### config.mk
export PLATFORM = ihp-sg13g2
export DESIGN_NAME = clock_switch_sequencer_flat
export DESIGN_NICKNAME = d
export VERILOG_FILES = /design/src/rtl/p1v_clk_pkg.sv /design/src/rtl/clock_switch_sequencer_if.sv /design/src/rtl/clock_settle_timer.sv /design/src/rtl/clock_switch_sequencer.sv /design/src/flat_wrapper.sv
export SDC_FILE = /design/constraint.sdc
export NUM_CORES = 1
export LEC_CHECK = 0
export ABC_CLOCK_PERIOD_IN_PS = 1800
export BUFFER_PORTS_ARGS = -buffer_cell sg13g2_buf_1
export CAP_MARGIN = 20
export CORE_MARGIN = 17
export CORE_UTILIZATION = 45
export CTS_CLUSTER_SIZE = 4
export DETAILED_ROUTE_END_ITERATION = 16
export PLACE_DENSITY = 0.7
export SYNTH_ARGS = -nofsm -noshare
export SYNTH_HDL_FRONTEND = slang
export SYNTH_SLANG_ARGS = --single-unit
### constraint.sdc
create_clock -name clock -period 1.8 [get_ports clock]
set_clock_uncertainty 0.2 [all_clocks]
set_input_delay 0.18 -clock clock [delete_from_list [all_inputs] [get_ports clock]]
set_output_delay 0.18 -clock clock [all_outputs]
set_load 0.005 [all_outputs]
### src/rtl/p1v_clk_pkg.sv
`default_nettype none
// ============================================================================
//  Package : p1v_clk_pkg
//  Purpose : Shared definitions for the clock-switch sequencer: field
//            positions inside the CLK register / cfg word, CLKSEL source
//            encodings, the sequencer state type and a small max helper.
//  Ports   : (none - package)
//  Rev     : 1.0  initial release
// ============================================================================
package p1v_clk_pkg;

  // Widths of the CLK write word and of the cfg word sent to the generator
  localparam int WR_W  = 8;
  localparam int CFG_W = 7;

  // Bit positions (shared by wr_data[6:0] and cfg[6:0])
  localparam int WR_RESET      = 7;
  localparam int CFG_PLLENA    = 6;
  localparam int CFG_OSCENA    = 5;
  localparam int CFG_OSCM_HI   = 4;
  localparam int CFG_OSCM_LO   = 3;
  localparam int CFG_CLKSEL_HI = 2;
  localparam int CFG_CLKSEL_LO = 0;

  // CLKSEL source encodings
  localparam logic [2:0] CLKSEL_RCFAST = 3'd0;
  localparam logic [2:0] CLKSEL_RCSLOW = 3'd1;
  localparam logic [2:0] CLKSEL_XINPUT = 3'd2;
  localparam logic [2:0] CLKSEL_PLL1X  = 3'd3;
  localparam logic [2:0] CLKSEL_PLL2X  = 3'd4;
  localparam logic [2:0] CLKSEL_PLL4X  = 3'd5;
  localparam logic [2:0] CLKSEL_PLL8X  = 3'd6;
  localparam logic [2:0] CLKSEL_PLL16X = 3'd7;

  typedef enum logic [2:0] {
    IDLE    = 3'd0,
    ENABLE  = 3'd1,
    SETTLE  = 3'd2,
    SWITCH  = 3'd3,
    HOLD    = 3'd4,
    DISABLE = 3'd5,
    ACK     = 3'd6
  } seq_state_t;

  // Largest of three values; sizes the shared settle/hold counter
  function automatic int unsigned max3(input int unsigned a,
                                       input int unsigned b,
                                       input int unsigned c);
    int unsigned m;
    m = a;
    if (b > m) m = b;
    if (c > m) m = c;
    return m;
  endfunction

endpackage : p1v_clk_pkg
`default_nettype wire

### src/rtl/clock_switch_sequencer_if.sv
`default_nettype none
// ============================================================================
//  Interface : clock_switch_sequencer_if
//  Purpose   : CLK-register write handshake plus the sequencer's status and
//              cfg outputs.
//  Signals   : wr_req    - write request, held with wr_data until wr_ack
//              wr_data   - [7]=RESET [6]=PLLENA [5]=OSCENA [4:3]=OSCM [2:0]=CLKSEL
//              wr_ack    - one-cycle pulse, write fully applied
//              cfg       - config word to the clock generator
//              busy      - sequencer not idle
//              reset_req - one-cycle chip-reset request
//  Modports  : master (hub side), slave (sequencer side)
//  Rev       : 1.0  initial release
// ============================================================================
interface clock_switch_sequencer_if;
  import p1v_clk_pkg::*;

  logic             wr_req;
  logic [WR_W-1:0]  wr_data;
  logic             wr_ack;
  logic [CFG_W-1:0] cfg;
  logic             busy;
  logic             reset_req;

  modport master (
    output wr_req, wr_data,
    input  wr_ack, cfg, busy, reset_req
  );

  modport slave (
    input  wr_req, wr_data,
    output wr_ack, cfg, busy, reset_req
  );

endinterface : clock_switch_sequencer_if
`default_nettype wire

### src/rtl/clock_settle_timer.sv
`default_nettype none
// ============================================================================
//  Module  : clock_settle_timer
//  Purpose : Loadable down-counter shared by the settle and hold waits.
//            A load of N makes done_o rise after N enabled decrements;
//            the count saturates at zero and never wraps.
//  Ports   : clock      - free-running clock
//            nres       - asynchronous active-low reset
//            load_i     - load load_val_i (has priority over en_i)
//            load_val_i - value to load
//            en_i       - decrement when non-zero
//            done_o     - count is zero
//  Rev     : 1.0  initial release
// ============================================================================
module clock_settle_timer #(
  parameter int WIDTH = 8
) (
  input  logic             clock,
  input  logic             nres,
  input  logic             load_i,
  input  logic [WIDTH-1:0] load_val_i,
  input  logic             en_i,
  output logic             done_o
);

  logic [WIDTH-1:0] count_q;
  logic [WIDTH-1:0] count_d;

  always_comb begin
    count_d = count_q;
    if (load_i) begin
      count_d = load_val_i;
    end else if (en_i && (count_q != '0)) begin
      count_d = count_q - WIDTH'(1);
    end
  end

  always_ff @(posedge clock or negedge nres) begin
    if (!nres) begin
      count_q <= '0;
    end else begin
      count_q <= count_d;
    end
  end

  assign done_o = (count_q == '0);

endmodule : clock_settle_timer
`default_nettype wire

### src/rtl/clock_switch_sequencer.sv
`default_nettype none
// ============================================================================
//  Module  : clock_switch_sequencer
//  Purpose : Applies a CLK-register write to the clock generator cfg word in
//            a safe order: enable the oscillator/PLL first, wait for them to
//            settle, switch CLKSEL, hold, then drop enables no longer needed.
//  Ports   : clock - 160MHz free-running clock
//            nres  - asynchronous active-low reset
//            bus   - write handshake, cfg, busy and reset_req (slave modport)
//  Rev     : 1.0  initial release
// ============================================================================
module clock_switch_sequencer
  import p1v_clk_pkg::*;
#(
  parameter int unsigned      OSC_SETTLE  = 1_600_000,
  parameter int unsigned      PLL_SETTLE  = 16_000,
  parameter int unsigned      SWITCH_HOLD = 8,
  parameter logic [CFG_W-1:0] RESET_CFG   = 7'h00
) (
  input  logic                     clock,
  input  logic                     nres,
  clock_switch_sequencer_if.slave  bus
);

  localparam int unsigned CNT_MAX = max3(OSC_SETTLE, PLL_SETTLE, SWITCH_HOLD);
  localparam int          CNT_W   = $clog2(CNT_MAX + 1);

  localparam logic [CNT_W-1:0] OSC_CNT       = CNT_W'(OSC_SETTLE);
  localparam logic [CNT_W-1:0] PLL_CNT       = CNT_W'(PLL_SETTLE);
  localparam logic [CNT_W-1:0] HOLD_CNT_LOAD = CNT_W'(SWITCH_HOLD - 1);

  seq_state_t       state_q, state_d;
  logic [WR_W-1:0]  tgt_q, tgt_d;
  logic [CFG_W-1:0] cfg_q, cfg_d;
  logic             ack_q, ack_d;
  logic             rst_req_q, rst_req_d;
  logic             busy_q, busy_d;

  logic             osc_need_w;
  logic             pll_need_w;
  logic [CNT_W-1:0] wait_w;

  logic             tmr_load_w;
  logic [CNT_W-1:0] tmr_val_w;
  logic             tmr_en_w;
  logic             tmr_done_w;

  // Settle requirement is judged against what the generator currently has
  // (cfg_q) versus what the write asks for (tgt_q). An OSCM change only
  // matters when the oscillator will be running afterwards.
  always_comb begin
    osc_need_w = tgt_q[CFG_OSCENA] &&
                 (!cfg_q[CFG_OSCENA] ||
                  (cfg_q[CFG_OSCM_HI:CFG_OSCM_LO] != tgt_q[CFG_OSCM_HI:CFG_OSCM_LO]));
    pll_need_w = tgt_q[CFG_PLLENA] && !cfg_q[CFG_PLLENA];
    wait_w     = '0;
    if (osc_need_w) wait_w = OSC_CNT;
    if (pll_need_w && (PLL_CNT > wait_w)) wait_w = PLL_CNT;
  end

  always_comb begin
    state_d    = state_q;
    tgt_d      = tgt_q;
    cfg_d      = cfg_q;
    ack_d      = 1'b0;
    rst_req_d  = 1'b0;
    tmr_load_w = 1'b0;
    tmr_val_w  = '0;
    tmr_en_w   = 1'b0;

    case (state_q)
      IDLE: begin
        if (bus.wr_req) begin
          tgt_d   = bus.wr_data;
          state_d = ENABLE;
        end
      end

      ENABLE: begin
        // Only ever turn sources on here; CLKSEL still points at the old one.
        cfg_d[CFG_PLLENA] = cfg_q[CFG_PLLENA] | tgt_q[CFG_PLLENA];
        cfg_d[CFG_OSCENA] = cfg_q[CFG_OSCENA] | tgt_q[CFG_OSCENA];
        cfg_d[CFG_OSCM_HI:CFG_OSCM_LO] = tgt_q[CFG_OSCM_HI:CFG_OSCM_LO];
        if (wait_w != '0) begin
          // Loaded with wait-1 so the SETTLE dwell is exactly wait cycles
          tmr_load_w = 1'b1;
          tmr_val_w  = wait_w - CNT_W'(1);
          state_d    = SETTLE;
        end else begin
          state_d = SWITCH;
        end
      end

      SETTLE: begin
        if (tmr_done_w) begin
          state_d = SWITCH;
        end else begin
          tmr_en_w = 1'b1;
        end
      end

      SWITCH: begin
        cfg_d[CFG_CLKSEL_HI:CFG_CLKSEL_LO] = tgt_q[CFG_CLKSEL_HI:CFG_CLKSEL_LO];
        if (tgt_q[CFG_CLKSEL_HI:CFG_CLKSEL_LO] != cfg_q[CFG_CLKSEL_HI:CFG_CLKSEL_LO]) begin
          tmr_load_w = 1'b1;
          tmr_val_w  = HOLD_CNT_LOAD;
          state_d    = HOLD;
        end else begin
          state_d = DISABLE;
        end
      end

      HOLD: begin
        if (tmr_done_w) begin
          state_d = DISABLE;
        end else begin
          tmr_en_w = 1'b1;
        end
      end

      DISABLE: begin
        cfg_d = tgt_q[CFG_W-1:0];
        // Registered outputs: set here so they are high during ACK
        ack_d     = 1'b1;
        rst_req_d = tgt_q[WR_RESET];
        state_d   = ACK;
      end

      ACK: begin
        state_d = IDLE;
      end

      default: begin
        state_d = IDLE;
      end
    endcase

    busy_d = (state_d != IDLE);
  end

  always_ff @(posedge clock or negedge nres) begin
    if (!nres) begin
      state_q   <= IDLE;
      tgt_q     <= '0;
      cfg_q     <= RESET_CFG;
      ack_q     <= 1'b0;
      rst_req_q <= 1'b0;
      busy_q    <= 1'b0;
    end else begin
      state_q   <= state_d;
      tgt_q     <= tgt_d;
      cfg_q     <= cfg_d;
      ack_q     <= ack_d;
      rst_req_q <= rst_req_d;
      busy_q    <= busy_d;
    end
  end

  clock_settle_timer #(
    .WIDTH (CNT_W)
  ) u_timer (
    .clock      (clock),
    .nres       (nres),
    .load_i     (tmr_load_w),
    .load_val_i (tmr_val_w),
    .en_i       (tmr_en_w),
    .done_o     (tmr_done_w)
  );

  assign bus.cfg       = cfg_q;
  assign bus.wr_ack    = ack_q;
  assign bus.reset_req = rst_req_q;
  assign bus.busy      = busy_q;

endmodule : clock_switch_sequencer
`default_nettype wire

### src/flat_wrapper.sv
// flat-port wrapper written by rule: the top's interface ports become plain ports
module clock_switch_sequencer_flat import p1v_clk_pkg::*;
#(
  parameter int unsigned      OSC_SETTLE  = 1_600_000,
  parameter int unsigned      PLL_SETTLE  = 16_000,
  parameter int unsigned      SWITCH_HOLD = 8,
  parameter logic [CFG_W-1:0] RESET_CFG   = 7'h00
)
  (clock, nres, bus_wr_req, bus_wr_data, bus_wr_ack, bus_cfg, bus_busy, bus_reset_req);
  clock_switch_sequencer_if bus_i ();
  input  logic clock;
  input  logic nres;
  input wire logic [$bits(bus_i.wr_req)-1:0] bus_wr_req;
  input wire logic [$bits(bus_i.wr_data)-1:0] bus_wr_data;
  output wire logic [$bits(bus_i.wr_ack)-1:0] bus_wr_ack;
  output wire logic [$bits(bus_i.cfg)-1:0] bus_cfg;
  output wire logic [$bits(bus_i.busy)-1:0] bus_busy;
  output wire logic [$bits(bus_i.reset_req)-1:0] bus_reset_req;
  assign bus_i.wr_req = bus_wr_req;
  assign bus_i.wr_data = bus_wr_data;
  assign bus_wr_ack = bus_i.wr_ack;
  assign bus_cfg = bus_i.cfg;
  assign bus_busy = bus_i.busy;
  assign bus_reset_req = bus_i.reset_req;
  clock_switch_sequencer #(.OSC_SETTLE(OSC_SETTLE), .PLL_SETTLE(PLL_SETTLE), .SWITCH_HOLD(SWITCH_HOLD), .RESET_CFG(RESET_CFG)) u_core (.clock(clock), .nres(nres), .bus(bus_i));
endmodule
* Word level (Yosys, flattened, before mapping)
Cells that the tools add are included.
** Word-level totals
- Bits in registers :: 42
- Bits of input ports :: 11
- Logic and storage cells :: 58
** Operators by class
- $add $sub $neg :: 2
- Order comparisons :: 1
- Equality and inequality tests :: 7
- Multiplexer cells :: 21
- Bitwise operators :: 2
- Reductions and logical operators :: 17
** Operators by type and width (count)
- $mux 21 :: 5
- $pmux 21 s2 :: 1
- $reduce_bool 21->1 :: 2
- $sub 21x1->21 const B :: 2
- $gt 14x21->1 const A :: 1
- $logic_not 21->1 :: 1
- $pmux 3 s6 :: 1
- $mux 3 :: 4
- $mux 1 :: 8
- $pmux 4 s2 :: 1
- $eq 3x2->1 const B :: 2
- $eq 3x3->1 const B :: 2
- $logic_and 1x1->1 :: 4
- $reduce_bool 2->1 :: 2
- $reduce_or 2->1 :: 2
- $eq 3x1->1 const B :: 1
- $logic_not 3->1 :: 1
- $ne 3x3->1 :: 1
- $reduce_bool 3->1 :: 1
- $logic_not 1->1 :: 2
- $ne 2x2->1 :: 1
- $or 1x1->1 :: 2
- $pmux 1 s2 :: 1
- $reduce_and 2->1 :: 1
- $logic_or 1x1->1 :: 1

* Logic depth before layout (Yosys ltp)
- Word-level depth :: 11
- Mapped depth :: 8

* By module
From an unflattened synthesis, not the netlist that was laid out.
** Unflattened totals
- Cells, all modules :: 231
- Area, all modules :: 4125.5 um^2
** By module, submodules not included
- clock_settle_timer :: instances 1, cells each 146, area each 2322.1 um^2, seq. area each 1028.8 um^2
- clock_switch_sequencer :: instances 1, cells each 85, area each 1803.4 um^2, seq. area each 1028.8 um^2

* Worst setup path after synthesis
No wires, ideal clock.
- Path kind :: reg-to-reg
- Start point :: register u_core.state_q[0]
- End point :: register u_core.u_timer.count_q[19]
- Library setup time :: 139 ps
- Arrival :: 1092 ps
- Setup slack :: 369 ps
- Cell stages (with the launch flop) :: 9
- Buffers on the path :: 2
- Clock period less this slack :: 1431 ps
- Path through :: dfrbpq_1 > nor2b_2 > and2_2 > nand3_1 > buf_4 > and2_1 > buf_4 > a21o_1 > a221oi_1
** Between the ends
- Word-level cells in the longest chain between the ends :: 5
- Elaborated cells on any way between the ends :: 11
- Classes of those cells :: eq/ne: 4; mux: 4; reduce/logical: 3
** Ends and longest elaborated chain
- start, declared :: RTL line clock_switch_sequencer.sv:32 : seq_state_t state_q, state_d;
- start signal, assigned :: RTL line clock_switch_sequencer.sv:150 : state_q <= state_d;
- $eq 3x2->1 or $eq 3x3->1 (tied branches) :: RTL line clock_switch_sequencer.sv:71 : case (state_q)
- $reduce_or 2->1 (no source line)
- $mux 1
- $logic_and 1x1->1 :: RTL line clock_settle_timer.sv:33 : end else if (en_i && (count_q != '0)) begin
- $reduce_bool 2->1 (no source line)
- end signal, assigned :: RTL line clock_settle_timer.sv:42 : count_q <= count_d;
- end, declared :: RTL line clock_settle_timer.sv:26 : logic [WIDTH-1:0] count_q;
Several ways; a longest one is shown, not always the timed one.
A chain may end at the register's enable or synchronous reset.

* Worst setup path in the final report
- Start point :: register u_core.u_timer.count_q[0]
- End point :: register u_core.u_timer.count_q[14]
** Between the ends
- Word-level cells in the longest chain between the ends :: 5
- Elaborated cells on any way between the ends :: 9
- Classes of those cells :: add/sub: 1; mux: 4; reduce/logical: 4
** Ends and longest elaborated chain
- parallel branches: the longest is 5 deep, another holds $sub 21x1->21
Parallel ways; which one is timed is not known. The select of a mux whose other input is x is not followed.

==> out/results.tsv <==
stage	metric	value	unit
critical_path	cp_data_arrival_time	1.52	ns
synthesis	seq_area_frac_synth	0.534	
synthesis	synth_most_common_cell	dfrbpq_1	
clock_network	clk_pin_slew_worst_paths	0.05	ns
clock_network	clock_sinks	42	
critical_path	worstSetupPathType	reg2reg	
critical_path	cp.required	1.70	ns
sta	rsz0062_at_grt	false	
clock_network	cts_tree	built	
floorplan	die_w	127	µm
synthesis	synthesis.nets	223	
synthesis	synth-seq-cells	42	
floorplan	start_util	0.481	
cells_and_area	drive_above_1_share	0.0787	
floorplan	die_y	127	µm
sta	fin_crit	1.61	ns
global_route	antenna_found_initial	0	
floorplan	core-area	0.00801	mm²
critical_path	startpoint_type	flop	
clock_network	ctsResizeCount	0	
sta	fin_crit_sh	0.896	
clock_network	cts.path.max_buffers	2	
sta	tightest_slew	0.323	ns
synthesis	yosys-top-cells-count	42 x dfrbpq_1, 21 x nand2_1, 17 x o21ai_1	
sta	drv_fanout	0	
power_and_ir_drop	p_per_area	811	mW/mm²
synthesis	ys_top_cells_by_area	dfrbpq_1 53%, mux2_1 7.1%, o21ai_1 4.0%, nand2_1 4.0%, nand3_1 3.1%	
detailed_routing	wire_per_inst	23.1	µm
place	dp_cells	243	
sta	finalSetupTns	0	ns
clock_network	cts_buffers	9	
detailed_routing	drt_iter0_drc	77	
power_and_ir_drop	ir_drop	4.21	mV
detailed_routing	firstDrtPassIters	4	
synthesis	synth_top_area_cell	dfrbpq_1	
power_and_ir_drop	p_leak	0.255	µW
run	max_cap_violations	0	
critical_path	endpoint_kind	flop	
synthesis	ys_dominant_reg_cell	dfrbpq_1	
sta	hold_slack	0.0249	ns
synthesis	synth_top_area_share	0.534	
detailed_routing	wl_metal3	2720	µm
synthesis	avgSynthCellArea	18.2	µm²
clock_network	clock-root-buffer	buf_4	
synthesis	syn-instance-count	212	
detailed_routing	wl_metal4	52	µm
place	gp_congestion	0.458	
sta	relSlewSlack	0.871	
global_route	grt_max_degree	9	
floorplan	tap-cell-count	0	
clock_network	ctsHoldBuffers	9	
sta	setup_violations	0	
floorplan	num_rows	23	
floorplan	die_area	0.0160	mm²
critical_path	crit_path_max_fanout	5	
synthesis	synth_cell_type_count	32	
sta	max_freq	620	MHz
run_status	outcome	finished clean	
cells_and_area	fin_util	0.545	
place	dp_hpwl	4670	µm
detailed_routing	wl_metal2	3390	µm
detailed_routing	top_layer_used	Metal4	
global_route	grt_pass1_wl	10400	µm
cells_and_area	fin_nets	274	
synthesis	yosysWarnings	1	
cells_and_area	fin_cells	267	
detailed_routing	route.detailed.drc	0	
sta	final_hold_viol_count	0	
detailed_routing	ant_nets	0	
cells_and_area	n_antenna_cell	0	
min_path	min_path_type	in2async	
detailed_routing	routed_via_density	6.17	
clock_network	clk_latency	0.23	ns
clock_network	postCtsSetupBuffers	0	
detailed_routing	via_count	1648	
power_and_ir_drop	power	3540	µW
cells_and_area	syn2layout_area_growth	13.3	%
place	port_buffers	20	
floorplan	pin_count	21	
global_route	grt_pass1_vias	1676	
global_route	grt_use_total	0.0589	
detailed_routing	wl	6160	µm
clock_network	h-tree-depth	3	
sta	timing.final.max_slew_violations	0	
synthesis	synth_area	0.00385	mm²
global_route	grt.overflow.total	0	
logic make-up (layout without fill, tap and decap cells):
logic type      count (synthesis)  count (layout)  share of synthesized area
compound gates                 39              39                      0.103
xor+xnor                        9               9                     0.0339
buf+inv                        16              71                     0.0330
flops                          42              42                      0.534
mux                            15              15                     0.0706
simple gates                   91              91                      0.226
metrics by stage:
step | setup slack, ns | cell area, µm²
after detailed placement | 0.219 | 4060
after floorplan | 0.369 | 3850
final | 0.187 | 4370
after CTS | 0.205 | 4370
after global placement | 0.232 | 4060
after global routing | 0.0547 | 4370
worst paths after layout:
check	from	end	slack, ns	cells after the start
hold reg to reg	u_core.tgt_q[7]	u_core.bus.reset_req	0.08	1
max in group asynchronous	nres	u_core.u_timer.count_q[7]	0.92	3
min in group clock	u_core.tgt_q[7]	u_core.bus.reset_req	0.08	1
setup / recovery	u_core.u_timer.count_q[0]	u_core.u_timer.count_q[14]	0.19	6
hold / removal	nres	u_core.tgt_q[4]	0.02	1
setup reg to reg	u_core.u_timer.count_q[0]	u_core.u_timer.count_q[14]	0.19	6
cell type report:
type / instances / area, µm²
Clock buffer: 9 / 131
Sequential cell: 42 / 2060
Multi-Input combinational cell: 154 / 1670
Timing Repair Buffer: 46 / 421
Clock inverter: 6 / 32.7
Fill cell: 421 / 3650
Inverter: 10 / 54.4
registers in the layout, indices dropped and copies added, names as in the netlist:
| signal | count |
|---|---|
| u_core.bus.busy | 1 |
| u_core.bus.cfg | 7 |
| u_core.bus.reset_req | 1 |
| u_core.bus.wr_ack | 1 |
| u_core.state_q | 3 |
| u_core.tgt_q | 8 |
| u_core.u_timer.count_q | 21 |
layer usage:
| layer | up-vias | GRT usage |
|---|---|---|
| Metal2 | 751 | 0.152 |
| Metal1 | 889 | - |
| Metal4 | 0 | 0 |
| Metal3 | 8 | 0.0909 |
| Metal5 | - | 0 |
critical path, cell delays in order, from the launching register on:
cell and delay [ns]:
dfrbpq_1 0.22, nor4_2 0.25, nand3_1 0.22, nor3_2 0.22, nand2b_1 0.16, o21ai_1 0.13
a22oi_1 0.09
placed cells by master (no fill, tap or decap), drive strengths merged:
cell and instances:
xnor2 4, nand2 22, nand4 4, a21o 5, mux2 15, a21oi 8, nor2b 7, nor2 8
inv 16, nor3 12, and2 5, nor4 4, or4 1, xor2 5, a22oi 7, o21ai 17
and3 2, or2 1, a221oi 2, buf 46, nand3 13, dlygate4sd3 9, and4 1, nand2b 8
dfrbpq 42, nand3b 3
where the power goes:
group	total [µW]	internal, µW	switching, µW
Clock	406	194	213
Sequential	2030	1800	226
Combinational	1100	543	559
Total	3540	2540	998
(Power assumes the default switching activity.)
